## config.mk

```make
export PLATFORM = ihp-sg13g2
export DESIGN_NAME = itlb_refill_ctrl_flat
export DESIGN_NICKNAME = d
export VERILOG_FILES = /design/src/rtl/itlb_refill_ctrl_pkg.sv /design/src/rtl/itlb_refill_ctrl_if.sv /design/src/rtl/itlb_refill_ctrl_victim_rr.sv /design/src/rtl/itlb_refill_ctrl.sv /design/src/flat_wrapper.sv
export SDC_FILE = /design/constraint.sdc
export NUM_CORES = 1
export LEC_CHECK = 0
export BUFFER_PORTS_ARGS = -buffer_cell sg13g2_buf_2
export CAP_MARGIN = 10
export CORE_UTILIZATION = 49
export DETAILED_ROUTE_END_ITERATION = 8
export GPL_TIMING_DRIVEN = 0
export PLACE_DENSITY = 0.82
export SLEW_MARGIN = 20
export SYNTH_ARGS = -nofsm -noshare
export SYNTH_HDL_FRONTEND = slang
export SYNTH_SLANG_ARGS = --single-unit
```

## constraint.sdc

```tcl
create_clock -name clk_i -period 1.4 [get_ports clk_i]
set_input_delay 0.07 -clock clk_i [delete_from_list [all_inputs] [get_ports clk_i]]
set_output_delay 0.07 -clock clk_i [all_outputs]
set_load 0.05 [all_outputs]
```

## src/rtl/itlb_refill_ctrl_pkg.sv

```systemverilog
// -----------------------------------------------------------------------------
// mms_pkg: shared types for the ITLB refill controller.
//   - Width macros `ASID_WD, `VPN0_WD, `VPN1_WD (Sv32 defaults unless the
//     build supplies its own values).
//   - `D_FLIP_FLOP(q, d, rst_val, clk, rstn): one register (or packed struct
//     of registers) with synchronous active-low reset.
//   - itlb_refill_state_e : controller FSM states.
//   - vpn_t / pte_t       : Sv32 virtual page number and leaf PTE layouts.
//   - itlb_refill_regs_t  : every FSM-owned register bundled into one struct
//                           so the whole FSM updates in a single always_ff.
// -----------------------------------------------------------------------------
`ifndef ASID_WD
`define ASID_WD 9
`endif
`ifndef VPN0_WD
`define VPN0_WD 10
`endif
`ifndef VPN1_WD
`define VPN1_WD 10
`endif
`ifndef D_FLIP_FLOP
`define D_FLIP_FLOP(q, d, rst_val, clk, rstn) always_ff @(posedge clk) begin if (!(rstn)) q <= rst_val; else q <= d; end
`endif

package mms_pkg;

    localparam int ASID_WD = `ASID_WD;
    localparam int VPN_WD  = `VPN0_WD + `VPN1_WD;
    localparam int PTE_WD  = 32;

    // IDLE must stay encoded as zero: the register bundle resets to all-zero.
    typedef enum logic [2:0] {
        IDLE  = 3'd0,
        REQ   = 3'd1,
        WAIT  = 3'd2,
        FILL  = 3'd3,
        DRAIN = 3'd4
    } itlb_refill_state_e;

    typedef struct packed {
        logic [`VPN1_WD-1:0] vpn1;
        logic [`VPN0_WD-1:0] vpn0;
    } vpn_t;

    typedef struct packed {
        logic [21:0] ppn;
        logic [1:0]  rsw;
        logic        d;
        logic        a;
        logic        g;
        logic        u;
        logic        x;
        logic        w;
        logic        r;
        logic        v;
    } pte_t;

    typedef struct packed {
        itlb_refill_state_e  state;
        logic [ASID_WD-1:0]  asid;
        vpn_t                vpn;
        pte_t                pte;
        logic                fault;
    } itlb_refill_regs_t;

endpackage

```

## src/rtl/itlb_refill_ctrl_if.sv

```systemverilog
// -----------------------------------------------------------------------------
// itlb_refill_ctrl_if: lookup, page-table-walk and entry-write signals of the
// ITLB refill controller.
//   modport slave  : the controller's view (itlb_refill_ctrl).
//   modport master : the surrounding ITLB / walker view.
// Signals keep their _i/_o names as seen from the controller.
//   tlb_flush_i, lookup_valid_i/ready_o, lookup_asid_i, lookup_vpn_i,
//   hit_vec_i, miss_o, ptw_req_valid_o/ready_i, ptw_req_asid_o, ptw_req_vpn_o,
//   ptw_resp_valid_i, ptw_resp_pte_i, ptw_resp_err_i, entry_we_o,
//   entry_asid_o, entry_vpn_o, entry_pte_o, entry_g_o, fault_o.
// -----------------------------------------------------------------------------
interface itlb_refill_ctrl_if #(
    parameter int ENTRY_NUM = 8
) ();
    import mms_pkg::*;

    logic                  tlb_flush_i;
    logic                  lookup_valid_i;
    logic                  lookup_ready_o;
    logic [ASID_WD-1:0]    lookup_asid_i;
    vpn_t                  lookup_vpn_i;
    logic [ENTRY_NUM-1:0]  hit_vec_i;
    logic                  miss_o;

    logic                  ptw_req_valid_o;
    logic                  ptw_req_ready_i;
    logic [ASID_WD-1:0]    ptw_req_asid_o;
    vpn_t                  ptw_req_vpn_o;
    logic                  ptw_resp_valid_i;
    pte_t                  ptw_resp_pte_i;
    logic                  ptw_resp_err_i;

    logic [ENTRY_NUM-1:0]  entry_we_o;
    logic [ASID_WD-1:0]    entry_asid_o;
    vpn_t                  entry_vpn_o;
    pte_t                  entry_pte_o;
    logic                  entry_g_o;
    logic                  fault_o;

    modport slave (
        input  tlb_flush_i, lookup_valid_i, lookup_asid_i, lookup_vpn_i, hit_vec_i,
               ptw_req_ready_i, ptw_resp_valid_i, ptw_resp_pte_i, ptw_resp_err_i,
        output lookup_ready_o, miss_o, ptw_req_valid_o, ptw_req_asid_o, ptw_req_vpn_o,
               entry_we_o, entry_asid_o, entry_vpn_o, entry_pte_o, entry_g_o, fault_o
    );

    modport master (
        output tlb_flush_i, lookup_valid_i, lookup_asid_i, lookup_vpn_i, hit_vec_i,
               ptw_req_ready_i, ptw_resp_valid_i, ptw_resp_pte_i, ptw_resp_err_i,
        input  lookup_ready_o, miss_o, ptw_req_valid_o, ptw_req_asid_o, ptw_req_vpn_o,
               entry_we_o, entry_asid_o, entry_vpn_o, entry_pte_o, entry_g_o, fault_o
    );

endinterface

```

## src/rtl/itlb_refill_ctrl_victim_rr.sv

```systemverilog
// -----------------------------------------------------------------------------
// itlb_victim_rr: round-robin victim pointer for ITLB refills.
//   clk_i      : clock
//   rstn_i     : synchronous active-low reset (pointer -> 0)
//   advance_i  : step the pointer after a completed fill
//   victim_o   : current victim index, $clog2(ENTRY_NUM) bits
// ENTRY_NUM is a power of two >= 2; the pointer wraps ENTRY_NUM-1 -> 0.
// -----------------------------------------------------------------------------
module itlb_victim_rr #(
    parameter  int ENTRY_NUM = 8,
    localparam int PTR_WD    = $clog2(ENTRY_NUM)
) (
    input  logic              clk_i,
    input  logic              rstn_i,
    input  logic              advance_i,
    output logic [PTR_WD-1:0] victim_o
);

    logic [PTR_WD-1:0] ptr_reg;
    logic [PTR_WD-1:0] ptr_next;

    always_comb begin
        ptr_next = ptr_reg;
        if (advance_i) begin
            ptr_next = (ptr_reg == PTR_WD'(ENTRY_NUM - 1)) ? '0 : ptr_reg + 1'b1;
        end
    end

    `D_FLIP_FLOP(ptr_reg, ptr_next, '0, clk_i, rstn_i)

    assign victim_o = ptr_reg;

endmodule

```

## src/rtl/itlb_refill_ctrl.sv

```systemverilog
// -----------------------------------------------------------------------------
// itlb_refill_ctrl: ITLB miss handler.
//   On a lookup miss it captures ASID/VPN, requests a page-table walk, and on a
//   good response writes the translation into a round-robin victim entry.
//   Lookups are stalled (lookup_ready_o=0) while a refill is in flight.
// Ports:
//   clk_i       : clock
//   rstn_i      : synchronous active-low reset
//   bus         : itlb_refill_ctrl_if.slave (lookup, PTW req/resp, entry write)
//   miss_cnt_o  : saturating accepted-miss counter, only when the macro
//                 ITLB_PERF_CNT_EN is defined
// Latency: miss in N -> ptw_req_valid_o in N+1; good response in M ->
//   entry_we_o in M+1, lookup_ready_o again in M+2.
// tlb_flush_i has priority over everything and never resets the victim.
// -----------------------------------------------------------------------------
module itlb_refill_ctrl #(
    parameter int ENTRY_NUM = 8
) (
    input  logic                  clk_i,
    input  logic                  rstn_i,
    itlb_refill_ctrl_if.slave     bus
`ifdef ITLB_PERF_CNT_EN
    ,
    output logic [31:0]           miss_cnt_o
`endif
);
    import mms_pkg::*;

    localparam int PTR_WD = $clog2(ENTRY_NUM);

    itlb_refill_regs_t    regs_reg;
    itlb_refill_regs_t    regs_next;
    logic                 lookup_ready;
    logic                 miss;
    logic                 fill_fire;
    logic [PTR_WD-1:0]    victim;
    logic [ENTRY_NUM-1:0] we_vec;

    // A flush in IDLE blocks acceptance of a same-cycle lookup.
    assign lookup_ready = rstn_i && (regs_reg.state == IDLE) && !bus.tlb_flush_i;
    assign miss         = bus.lookup_valid_i && lookup_ready && !(|bus.hit_vec_i);

    // The write happens in the FILL cycle itself, so a flush (or reset) in
    // that same cycle must be able to cancel it; hence the combinational gate.
    assign fill_fire = rstn_i && (regs_reg.state == FILL) && !bus.tlb_flush_i;

    always_comb begin
        regs_next       = regs_reg;
        regs_next.fault = 1'b0;
        case (regs_reg.state)
            IDLE: begin
                if (miss) begin
                    regs_next.asid  = bus.lookup_asid_i;
                    regs_next.vpn   = bus.lookup_vpn_i;
                    regs_next.state = REQ;
                end
            end
            REQ: begin
                // Request valid is registered, so a flush cannot retract a
                // handshake already happening this cycle: the walker owns the
                // request and its response must be drained.
                if (bus.ptw_req_ready_i) begin
                    regs_next.state = bus.tlb_flush_i ? DRAIN : WAIT;
                end else if (bus.tlb_flush_i) begin
                    regs_next.state = IDLE;
                end
            end
            WAIT: begin
                if (bus.ptw_resp_valid_i) begin
                    if (bus.tlb_flush_i) begin
                        regs_next.state = IDLE;
                    end else if (bus.ptw_resp_err_i) begin
                        regs_next.fault = 1'b1;
                        regs_next.state = IDLE;
                    end else begin
                        regs_next.pte   = bus.ptw_resp_pte_i;
                        regs_next.state = FILL;
                    end
                end else if (bus.tlb_flush_i) begin
                    regs_next.state = DRAIN;
                end
            end
            FILL: begin
                regs_next.state = IDLE;
            end
            DRAIN: begin
                if (bus.ptw_resp_valid_i) begin
                    regs_next.state = IDLE;
                end
            end
            default: begin
                regs_next.state = IDLE;
            end
        endcase
    end

    `D_FLIP_FLOP(regs_reg, regs_next, '0, clk_i, rstn_i)

    itlb_victim_rr #(
        .ENTRY_NUM (ENTRY_NUM)
    ) u_victim_rr (
        .clk_i     (clk_i),
        .rstn_i    (rstn_i),
        .advance_i (fill_fire),
        .victim_o  (victim)
    );

    // Expand the binary victim index into the one-hot entry write enable.
    for (genvar gi = 0; gi < ENTRY_NUM; gi++) begin : g_we
        assign we_vec[gi] = fill_fire && (victim == PTR_WD'(gi));
    end

    assign bus.lookup_ready_o  = lookup_ready;
    assign bus.miss_o          = miss;
    assign bus.ptw_req_valid_o = (regs_reg.state == REQ);
    assign bus.ptw_req_asid_o  = regs_reg.asid;
    assign bus.ptw_req_vpn_o   = regs_reg.vpn;
    assign bus.entry_we_o      = we_vec;
    assign bus.entry_asid_o    = regs_reg.asid;
    assign bus.entry_vpn_o     = regs_reg.vpn;
    assign bus.entry_pte_o     = regs_reg.pte;
    assign bus.entry_g_o       = regs_reg.pte.g;
    assign bus.fault_o         = regs_reg.fault;

`ifdef ITLB_PERF_CNT_EN
    logic [31:0] miss_cnt_reg;
    logic [31:0] miss_cnt_next;

    assign miss_cnt_next = (miss && (miss_cnt_reg != 32'hFFFF_FFFF)) ?
                           miss_cnt_reg + 32'd1 : miss_cnt_reg;

    `D_FLIP_FLOP(miss_cnt_reg, miss_cnt_next, '0, clk_i, rstn_i)

    assign miss_cnt_o = miss_cnt_reg;
`endif

`ifndef SYNTHESIS
    // Several entries matching one lookup means the tag array is corrupt.
    a_hit_onehot0: assert property (@(posedge clk_i) disable iff (!rstn_i)
        (bus.lookup_valid_i && lookup_ready) |-> $onehot0(bus.hit_vec_i));

    // Responses are only meaningful while a walk is outstanding.
    a_resp_window: assert property (@(posedge clk_i) disable iff (!rstn_i)
        bus.ptw_resp_valid_i |-> (regs_reg.state == WAIT || regs_reg.state == DRAIN));
`endif

endmodule

```

## src/flat_wrapper.sv

```systemverilog
// flat-port wrapper written by rule: the top's interface ports become plain ports
module itlb_refill_ctrl_flat import mms_pkg::*;
#(
    parameter int ENTRY_NUM = 8
)
  (clk_i, rstn_i, bus_tlb_flush_i, bus_lookup_valid_i, bus_lookup_asid_i, bus_lookup_vpn_i, bus_hit_vec_i, bus_ptw_req_ready_i, bus_ptw_resp_valid_i, bus_ptw_resp_pte_i, bus_ptw_resp_err_i, bus_lookup_ready_o, bus_miss_o, bus_ptw_req_valid_o, bus_ptw_req_asid_o, bus_ptw_req_vpn_o, bus_entry_we_o, bus_entry_asid_o, bus_entry_vpn_o, bus_entry_pte_o, bus_entry_g_o, bus_fault_o);
  itlb_refill_ctrl_if #(.ENTRY_NUM(ENTRY_NUM)) bus_i ();
  input  logic clk_i;
  input  logic rstn_i;
  input wire logic [$bits(bus_i.tlb_flush_i)-1:0] bus_tlb_flush_i;
  input wire logic [$bits(bus_i.lookup_valid_i)-1:0] bus_lookup_valid_i;
  input wire logic [$bits(bus_i.lookup_asid_i)-1:0] bus_lookup_asid_i;
  input wire logic [$bits(bus_i.lookup_vpn_i)-1:0] bus_lookup_vpn_i;
  input wire logic [$bits(bus_i.hit_vec_i)-1:0] bus_hit_vec_i;
  input wire logic [$bits(bus_i.ptw_req_ready_i)-1:0] bus_ptw_req_ready_i;
  input wire logic [$bits(bus_i.ptw_resp_valid_i)-1:0] bus_ptw_resp_valid_i;
  input wire logic [$bits(bus_i.ptw_resp_pte_i)-1:0] bus_ptw_resp_pte_i;
  input wire logic [$bits(bus_i.ptw_resp_err_i)-1:0] bus_ptw_resp_err_i;
  output wire logic [$bits(bus_i.lookup_ready_o)-1:0] bus_lookup_ready_o;
  output wire logic [$bits(bus_i.miss_o)-1:0] bus_miss_o;
  output wire logic [$bits(bus_i.ptw_req_valid_o)-1:0] bus_ptw_req_valid_o;
  output wire logic [$bits(bus_i.ptw_req_asid_o)-1:0] bus_ptw_req_asid_o;
  output wire logic [$bits(bus_i.ptw_req_vpn_o)-1:0] bus_ptw_req_vpn_o;
  output wire logic [$bits(bus_i.entry_we_o)-1:0] bus_entry_we_o;
  output wire logic [$bits(bus_i.entry_asid_o)-1:0] bus_entry_asid_o;
  output wire logic [$bits(bus_i.entry_vpn_o)-1:0] bus_entry_vpn_o;
  output wire logic [$bits(bus_i.entry_pte_o)-1:0] bus_entry_pte_o;
  output wire logic [$bits(bus_i.entry_g_o)-1:0] bus_entry_g_o;
  output wire logic [$bits(bus_i.fault_o)-1:0] bus_fault_o;
  assign bus_i.tlb_flush_i = bus_tlb_flush_i;
  assign bus_i.lookup_valid_i = bus_lookup_valid_i;
  assign bus_i.lookup_asid_i = bus_lookup_asid_i;
  assign bus_i.lookup_vpn_i = bus_lookup_vpn_i;
  assign bus_i.hit_vec_i = bus_hit_vec_i;
  assign bus_i.ptw_req_ready_i = bus_ptw_req_ready_i;
  assign bus_i.ptw_resp_valid_i = bus_ptw_resp_valid_i;
  assign bus_i.ptw_resp_pte_i = bus_ptw_resp_pte_i;
  assign bus_i.ptw_resp_err_i = bus_ptw_resp_err_i;
  assign bus_lookup_ready_o = bus_i.lookup_ready_o;
  assign bus_miss_o = bus_i.miss_o;
  assign bus_ptw_req_valid_o = bus_i.ptw_req_valid_o;
  assign bus_ptw_req_asid_o = bus_i.ptw_req_asid_o;
  assign bus_ptw_req_vpn_o = bus_i.ptw_req_vpn_o;
  assign bus_entry_we_o = bus_i.entry_we_o;
  assign bus_entry_asid_o = bus_i.entry_asid_o;
  assign bus_entry_vpn_o = bus_i.entry_vpn_o;
  assign bus_entry_pte_o = bus_i.entry_pte_o;
  assign bus_entry_g_o = bus_i.entry_g_o;
  assign bus_fault_o = bus_i.fault_o;
  itlb_refill_ctrl #(.ENTRY_NUM(ENTRY_NUM)) u_core (.clk_i(clk_i), .rstn_i(rstn_i), .bus(bus_i));
endmodule
```

==> impl_metrics.json, run 1 <==
{
  "run_status": "finished, violations left",
  "violations": "max-fanout violations",
  "routed-wl-metal3_um": 6530,
  "routedWlPerCell_um": 24.5,
  "path_delay_family": "buffers and inverters",
  "syn_area_sq_um": 6610,
  "required_ps": 1620,
  "avgSynthCellArea_sq_um": 16.7,
  "yosysWarnings": 1,
  "h-tree-depth": 4,
  "hold_viol": 0,
  "clockRootBuffer": "buf_4",
  "grt_pass1_vias": 3775,
  "synth_common_cells": "102 x buf_1, 68 x dfrbpq_1, 35 x and2_1",
  "largest_register_ffs": 31,
  "wl_um": 18700,
  "core_area_sq_um": 13100,
  "fp.dieArea_sq_um": 22800,
  "ios": 179,
  "total_power_mw": 4.35,
  "drt-metal2-wl_um": 11200,
  "grt_pass1_wl_um": 26900,
  "syn_inst": 396,
  "area_delta_synth_final_pct": 59.4,
  "relSlewSlack_pct": 89.6,
  "path_max_fanout": 8,
  "antenna_found_initial": 0,
  "finalNonFillerCells": 764,
  "drv_fanout": 1,
  "yosys.area.top_type_share_pct": 50.4,
  "end_kind": "register",
  "max_stage_delay_ps": 370,
  "grt_overflow": 0,
  "cpMostUsedCell": "buf_2",
  "via_per_inst": 5.10,
  "path_buf_inv": 6,
  "synth_cell_type_count": 32,
  "cts_tree": "done",
  "start_util_pct": 50.4,
  "min_period_ps": 1340,
  "port-buffer-count": 177,
  "cts_made_buffers": 17,
  "fillers": 501,
  "row_count": 30,
  "fin_crit_sh_pct": 95.4,
  "worstPathArrival_ps": 1550,
  "place_congestion": 0.549,
  "netlist_top_cells_area": "dfrbpq_1 50%, buf_1 11%, mux2_1 8.8%",
  "taps": 0,
  "final_layout_size_suffix_gt1_share_pct": 29.7,
  "die_x_um": 151,
  "power_density_nw_per_um2": 413,
  "yosysMostFrequentCell": "buf_1",
  "clock_latency_ps": 330,
  "cts_buffer_depth": 2,
  "clkSinkCount": 68,
  "fmax_ghz": 0.749,
  "max-vdd-ir-drop_uv": 7930,
  "synth-main-ff-cell": "dfrbpq_1",
  "clk_pin_slew_ps": 30,
  "startpoint_type": "primary input",
  "p_leak_nw": 265,
  "hpwl_um": 13200,
  "drt_iter0_drc": 331,
  "drt_pre_antenna_iters": 4,
  "finalSetupViolCount": 0,
  "diodes": 0,
  "finalClockSkew_ps": 2.77,
  "worst_hold_path_type": "in -> reg",
  "fin_area_sq_um": 10500,
  "grt_usage_pct": 10.7,
  "placed_cell_area_sq_um": 8870,
  "tightest_slew_ps": 261,
  "path_cells": "dlygate4sd3_1 -> buf_2 -> nor2_2 -> buf_2 -> nand4_1 -> buf_4 -> buf_8 -> buf_1 -> mux2_1 -> and2_1",
  "startpoint": "bus_tlb_flush_i",
  "metal4WireLength_um": 969,
  "cap_violations": 0,
  "reg2reg_from": "u_core.regs_reg[64]$_SDFFE_PN0P_",
  "ys_ff_latch": 68,
  "yosysTopAreaCell": "dfrbpq_1",
  "num_vias": 3893,
  "ant_nets": 0,
  "crit_slowest_cell": "dlygate4sd3_1",
  "drc": 0,
  "yosysSeqAreaShare_pct": 50.4,
  "grt_max_degree": 17,
  "hp-start": "bus_ptw_resp_pte_i[8]",
  "nNetsFinal": 830,
  "dp_cells": 664,
  "drv_slew": 0,
  "chipHeight_um": 151,
  "critical_path_class": "in -> reg"
}
==> cell type report <==
cell class / instances / area [sq um] / area share [%]
clock buffer: 17 / 392 / 3.72
clock inverter: 12 / 65.3 / 0.620
timing repair buffer: 273 / 2970 / 28.2
buffer: 117 / 1030 / 9.77
sequential: 68 / 3330 / 31.7
tie: 68 / 494 / 4.68
multi-input combinational: 204 / 2220 / 21.1
inverter: 5 / 29.0 / 0.276
==> cells by family (layout without fill, tap and decap cells) <==
logic type                after synthesis  count (layout)  synth area share, %
buffers and inverters                 123             424                 16.2
and+or+nand+nor                       105             105                 15.1
DFF                                    68              68                 50.4
AOI/OAI and AO/OA                      66              66                 9.17
muxes                                  32              32                 8.79
other                                   1              68                0.110
xor gates and xnor gates                1               1                0.220
==> stage by stage <==
| step | utilization, % | setup TNS (ps) | hold slack (ps) | worst slack, ps |
|---|---|---|---|---|
| global placement | 66.3 | 0 | 250 | 303 |
| global route | 80.3 | -0.960 | 1.98 | -0.960 |
| finish | 80.3 | 0 | 11.5 | 64.5 |
| detailed placement | 67.6 | -18.9 | 241 | -18.9 |
| CTS | 79.0 | 0 | 1.52 | 4.12 |
| floorplan | - | 0 | 169 | 114 |
==> final timing paths <==
| kind | end | slack [ps] | cells after the start |
|---|---|---|---|
| setup reg to reg | u_core.bus.entry_pte_o[17]$_SDFFE_PN0P_ | 100 | 8 |
| hold / removal | u_core.bus.entry_pte_o[8]$_SDFFE_PN0P_ | 10 | 3 |
| hold reg to reg | u_core.bus.entry_asid_o[5]$_SDFFE_PN0P_ | 320 | 2 |
| setup / recovery | u_core.bus.entry_pte_o[17]$_SDFFE_PN0P_ | 60 | 10 |
==> per-layer routing <==
layer / vias up / part of all wire [%] / global-route usage (%)
Metal5: - / 0 / 0
Metal1: 1964 / - / -
Metal4: 0 / 5.2 / 0.284
Metal3: 168 / 35 / 13.2
Metal2: 1761 / 60 / 31.5
==> placed cells by master (no fill, tap or decap) <==
master	count
nand4_1	3
nand3_1	33
nor2_2	2
xor2_1	1
inv_1	16
nor2b_1	4
tiehi	68
nand2_2	1
nand3b_1	1
buf_4	5
o21ai_1	32
dlygate4sd3_1	60
or3_1	2
dfrbpq_1	66
nor3_1	4
nor4_1	2
nor4_2	2
nor2_1	5
and2_1	35
nand2_1	4
buf_8	30
buf_1	131
nor2b_2	1
and4_1	3
inv_2	1
or2_1	1
buf_16	1
mux2_1	32
nor3_2	2
a22oi_1	1
buf_2	180
a221oi_1	1
a21oi_1	32
dfrbpq_2	2
==> report_power, final <==
| part | switching (mW) | internal (mW) |
|---|---|---|
| logic | 0.117 | 0.165 |
| registers | 0.000169 | 2.63 |
| clock network | 0.559 | 0.885 |
| total | 0.676 | 3.68 |
==> worst register-to-register path: cells and delay by family (launching register included) <==
kind,cells,stage delay [ps]
buffers and inverters,4,530
flip-flops,1,190
multiplexers,1,200
AND/OR/NAND/NOR,3,280
==> repair_timing <==
action | 4_1_cts | 5_1_grt
pin swaps | 3 | 6
hold endpoints to repair | 53 | 5
setup buffers | 4 | 8
resized for setup | 19 | 9
hold buffers | 55 | 5
endpoints found under the setup margin | 10 | 21
Note: power is estimated with default switching activity, not from simulation.
==> inputs of run 2 (changes only) <==
- HOLD_SLACK_MARGIN: not set -> 0.06
- RECOVER_POWER: not set -> 25
==> impl_metrics.json, run 2 (synthesis gave the netlist of run 1 again) <==
{
  "postLayoutCoreUtil_pct": 81.2,
  "path_max_fanout": 6,
  "max-vdd-ir-drop_uv": 7070,
  "pwr-share-comb_pct": 6.9,
  "row_count": 30,
  "critical_path_class": "in -> reg",
  "nNetsFinal": 840,
  "cts_made_buffers": 17,
  "die_x_um": 151,
  "p_clk_share_pct": 33.3,
  "clock_latency_ps": 330,
  "seqCellArea_sq_um": 3330,
  "gr-usage-metal3_pct": 13.6,
  "grt_util_metal2_pct": 33.1,
  "end_kind": "register",
  "ios": 179,
  "cts_buffer_depth": 2,
  "drt_pre_antenna_iters": 4,
  "p_int_mw": 3.69,
  "hold_ws_ps": 115,
  "cap_violations": 0,
  "ant_nets": 0,
  "path_buf_inv": 4,
  "max_stage_delay_ps": 430,
  "grt_usage_pct": 11.3,
  "switching_power_mw": 0.704,
  "grt_pass1_wl_um": 28200,
  "area_delta_synth_final_pct": 61.2,
  "run_status": "finished, violations left",
  "cpMostUsedCell": "dlygate4sd3_1",
  "rsz0062_at_grt": "yes",
  "final_layout_size_suffix_gt1_share_pct": 24.3,
  "min_period_ps": 1360,
  "busiest_layer": "Metal2",
  "p_sw_share_pct": 16.0,
  "startpoint_type": "primary input",
  "worst_hold_path_type": "in -> reg",
  "cts_tree": "done",
  "tightest_slew_ps": 241,
  "drv_slew": 0,
  "drt_iter0_drc": 296,
  "tns_ps": 0,
  "layout_common_cells": "172 x buf_1, 137 x buf_2, 69 x dlygate4sd3_1",
  "routedWlPerCell_um": 25.8,
  "seqPwrFrac_pct": 59.8,
  "power_density_nw_per_um2": 413,
  "crit_slowest_cell": "dlygate4sd3_1",
  "chipHeight_um": 151,
  "core_area_sq_um": 13100,
  "taps": 0,
  "multiInputGateArea_sq_um": 2230,
  "drv_fanout": 1,
  "clkSinkCount": 68,
  "place_congestion": 0.549,
  "hold_viol": 0,
  "clockRootBuffer": "buf_4",
  "total_power_mw": 4.39,
  "drc": 0,
  "fin_area_sq_um": 10700,
  "diodes": 0,
  "fmax_ghz": 0.737,
  "clk_pin_slew_ps": 30,
  "antenna_found_initial": 0,
  "relSlewSlack_pct": 90.4,
  "grt_max_degree": 17,
  "finalSetupViolCount": 0,
  "start_util_pct": 50.4,
  "num_vias": 4053,
  "grt_pass1_vias": 3945,
  "fin_crit_sh_pct": 96.9,
  "port-buffer-count": 177,
  "placed_cell_area_sq_um": 8870,
  "largest_register_ffs": 31,
  "required_ps": 1610,
  "path_cells": "dlygate4sd3_1 -> nor2_2 -> buf_2 -> nand4_1 -> buf_4 -> mux2_1 -> and2_1 -> dlygate4sd3_1",
  "p_leak_nw": 256,
  "finalClockSkew_ps": 4.21,
  "violations": "max-fanout violations",
  "grt_overflow": 0,
  "fp.dieArea_sq_um": 22800,
  "via_per_inst": 5.24,
  "path_delay_family": "buffers and inverters",
  "h-tree-depth": 4,
  "wl_um": 20000,
  "hpwl_um": 13200,
  "fillers": 508,
  "use_metal4_pct": 0.650,
  "worstPathArrival_ps": 1570,
  "final_common_cell": "buf_1"
}
-- run 2: changes by cell type in the layout (fill, tap and decap cells not counted) --
cell,delta
buf_8,+1
buf_2,-43
buf_4,+2
buf_1,+41
nor4_2,+1
nor4_1,-1
dlygate4sd3_1,+9
-- run 2: path summary, 6_finish.rpt --
path                                           from                                     end  slack, ps  depth (start not counted)
max reg2reg        u_core.regs_reg[64]$_SDFFE_PN0P_  u_core.bus.entry_pte_o[8]$_SDFFE_PN0P_         50                          7
max                                 bus_tlb_flush_i  u_core.bus.entry_pte_o[8]$_SDFFE_PN0P_         40                          8
min reg2reg  u_core.bus.entry_vpn_o[2]$_SDFFE_PN0P_  u_core.bus.entry_vpn_o[2]$_SDFFE_PN0P_        320                          2
min                                          rstn_i  u_core.bus.entry_pte_o[0]$_SDFFE_PN0P_        120                          3
-- run 2: stage by stage --
stage,setup slack (ps),instances
floorplan,114,463
global placement,303,640
detailed placement,-18.9,664
CTS,4.12,766
global route,-22.2,774
finish,42.8,774
-- run 2: layer usage --
metal / wire (um) / vias to the layer above
Metal3: 6920 / 186
Metal5: 10 / -
Metal1: - / 1990
Metal2: 11800 / 1871
Metal4: 1230 / 6
-- run 2: tightest hold or removal path: stages --
cell	delay [ps]
buf_2	60
buf_1	160
and2_1	110
-- run 2: layout make-up --
cell class | instances | share of cell area [%]
multi-input cells | 204 | 21.0
tie cells | 68 | 4.63
plain buffers | 117 | 9.74
flip-flops and latches | 68 | 31.3
clock buffers | 17 | 3.68
clock inverters | 12 | 0.613
repair buffers | 283 | 28.8
inverters | 5 | 0.273
-- run 2: repair_timing --
action | CTS | global route
setup endpoints to repair | 10 | 21
hold endpoints to repair | 65 | 0
setup buffers | 4 | 10
gates resized for setup | 19 | 16
hold buffers | 69 | 0
gates cloned | 0 | 0
pin swaps | 3 | 6
-- run 2: power by group through the flow --
stage               sequential [mW]  clock [mW]  combinational [mW]
floorplan                      2.65           0              0.0611
global placement               2.65           0               0.146
detailed placement             2.65           0               0.158
CTS                            2.63        1.47               0.278
global route                   2.62        1.58               0.322
finish                         2.63        1.46               0.304
==> inputs of run 3 (changes only) <==
- clock period: 1.4 -> 1.35 ns (I/O delays scaled with it)
==> impl_metrics.json, run 3 (synthesis gave the netlist of run 1 again) <==
{
  "finalClockSkew_ps": 4.18,
  "drt_pre_antenna_iters": 4,
  "routedWlPerCell_um": 25.2,
  "relSlewSlack_pct": 90.2,
  "fp.dieArea_sq_um": 22800,
  "core_area_sq_um": 13100,
  "min_period_ps": 1310,
  "h-tree-depth": 4,
  "crit_slowest_cell": "dfrbpq_2",
  "p_clk_share_pct": 33.1,
  "final_layout_size_suffix_gt1_share_pct": 25.2,
  "p_leak_nw": 259,
  "wl_um": 19500,
  "cts_tree": "done",
  "fin_crit_sh_pct": 96.7,
  "grt_usage_pct": 11.4,
  "ios": 179,
  "die_x_um": 151,
  "max-vdd-ir-drop_uv": 5020,
  "port-buffer-count": 177,
  "via_per_inst": 5.20,
  "worstPathArrival_ps": 1240,
  "layout_common_cells": "167 x buf_1, 139 x buf_2, 69 x dlygate4sd3_1",
  "grt_pass1_wl_um": 28500,
  "routed-wl-metal3_um": 6770,
  "critical_path_class": "reg -> out",
  "chipHeight_um": 151,
  "hold_ws_ps": 99.0,
  "grt_max_degree": 17,
  "p_sw_share_pct": 15.7,
  "switching_power_mw": 0.713,
  "max_stage_delay_ps": 190,
  "fillers": 495,
  "taps": 0,
  "finalNonFillerCells": 773,
  "drt_iter0_drc": 280,
  "pwr-share-comb_pct": 6.9,
  "ant_nets": 0,
  "hold_viol": 0,
  "drt-metal2-wl_um": 11400,
  "finalSetupViolCount": 0,
  "clockRootBuffer": "buf_4",
  "startpoint_type": "register",
  "seqPwrFrac_pct": 60.0,
  "drc": 0,
  "row_count": 30,
  "hpwl_um": 13200,
  "grt_pass1_vias": 3942,
  "power_density_nw_per_um2": 425,
  "cts_made_buffers": 17,
  "start_util_pct": 50.4,
  "drv_slew": 0,
  "violations": "max-fanout violations",
  "cap_violations": 0,
  "worst_hold_path_type": "in -> reg",
  "clk_pin_slew_ps": 30,
  "grt_overflow": 0,
  "fin_area_sq_um": 10700,
  "dp_cells": 664,
  "required_ps": 1280,
  "place_congestion": 0.549,
  "nNetsFinal": 839,
  "largest_register_ffs": 31,
  "clock_latency_ps": 330,
  "diodes": 0,
  "placed_cell_area_sq_um": 8870,
  "path_cells": "buf_8 -> nand3b_1 -> buf_1 -> buf_1 -> buf_4 -> nor2_2 -> buf_8",
  "end_kind": "primary output",
  "tightest_slew_ps": 245,
  "p_int_mw": 3.83,
  "fmax_ghz": 0.766,
  "postLayoutCoreUtil_pct": 81.4,
  "area_delta_synth_final_pct": 61.5,
  "antenna_found_initial": 0,
  "path_max_fanout": 8,
  "run_status": "finished, violations left",
  "metal4WireLength_um": 1340,
  "num_vias": 4022,
  "final_common_cell": "buf_1",
  "cts_buffer_depth": 2,
  "drv_fanout": 1,
  "clkSinkCount": 68
}
-- run 3: what timing repair did --
action                     in CTS  in global routing
hold endpoints to repair       65                  0
setup endpoints to repair      34                 49
hold buffers                   69                  0
resized for setup              28                 15
pin swaps                       4                  4
setup buffers                   7                  8
-- run 3: routing by layer --
metal	global-route usage (%)	share of wire, %
Metal3	13.8	35
Metal2	33.3	58
Metal4	0.690	6.9
Metal5	0	0
-- run 3: power by group through the flow --
stage	combinational, mW	sequential, mW	clock (mW)
final	0.311	2.72	1.50
after detailed placement	0.164	2.75	0
after global routing	0.332	2.72	1.62
after floorplan	0.0633	2.75	0
after global placement	0.151	2.75	0
after CTS	0.293	2.72	1.52
-- run 3: path summary, 6_finish.rpt --
kind / start / to / depth (start not counted) / slack [ps]
max: u_core.regs_reg[62]$_SDFFE_PN0P_ / bus_lookup_ready_o / 7 / 40
min: rstn_i / u_core.bus.entry_pte_o[0]$_SDFFE_PN0P_ / 3 / 100
max reg2reg: u_core.regs_reg[64]$_SDFFE_PN0P_ / u_core.bus.fault_o$_SDFF_PP0_ / 6 / 80
min reg2reg: u_core.bus.entry_vpn_o[9]$_SDFFE_PN0P_ / u_core.bus.entry_vpn_o[9]$_SDFFE_PN0P_ / 2 / 320
-- run 3: area by class of cell --
type | instances | area (sq um) | area share [%]
Tie cell | 68 | 494 | 4.62
Clock inverter | 12 | 65.3 | 0.612
Inverter | 5 | 30.8 | 0.289
Buffer | 116 | 1030 | 9.60
Multi-Input combinational cell | 204 | 2250 | 21.1
Clock buffer | 17 | 392 | 3.67
Timing Repair Buffer | 283 | 3080 | 28.9
Sequential cell | 68 | 3330 | 31.2
-- run 3: through the flow --
step                      worst slack [ps]  power [mW]  TNS, ps
after floorplan                       66.8        2.82        0
after CTS                             6.58        4.54        0
after detailed placement             -63.9        2.92     -232
after global routing                 -55.3        4.67     -243
final                                 44.5        4.54        0
after global placement                 255        2.90        0
-- run 3: critical path: cells and delay by family, from the launching register on --
kind	cells	cell delay, ps
buffers and inverters	5	530
flip-flops	1	190
AND/OR/NAND/NOR	2	180
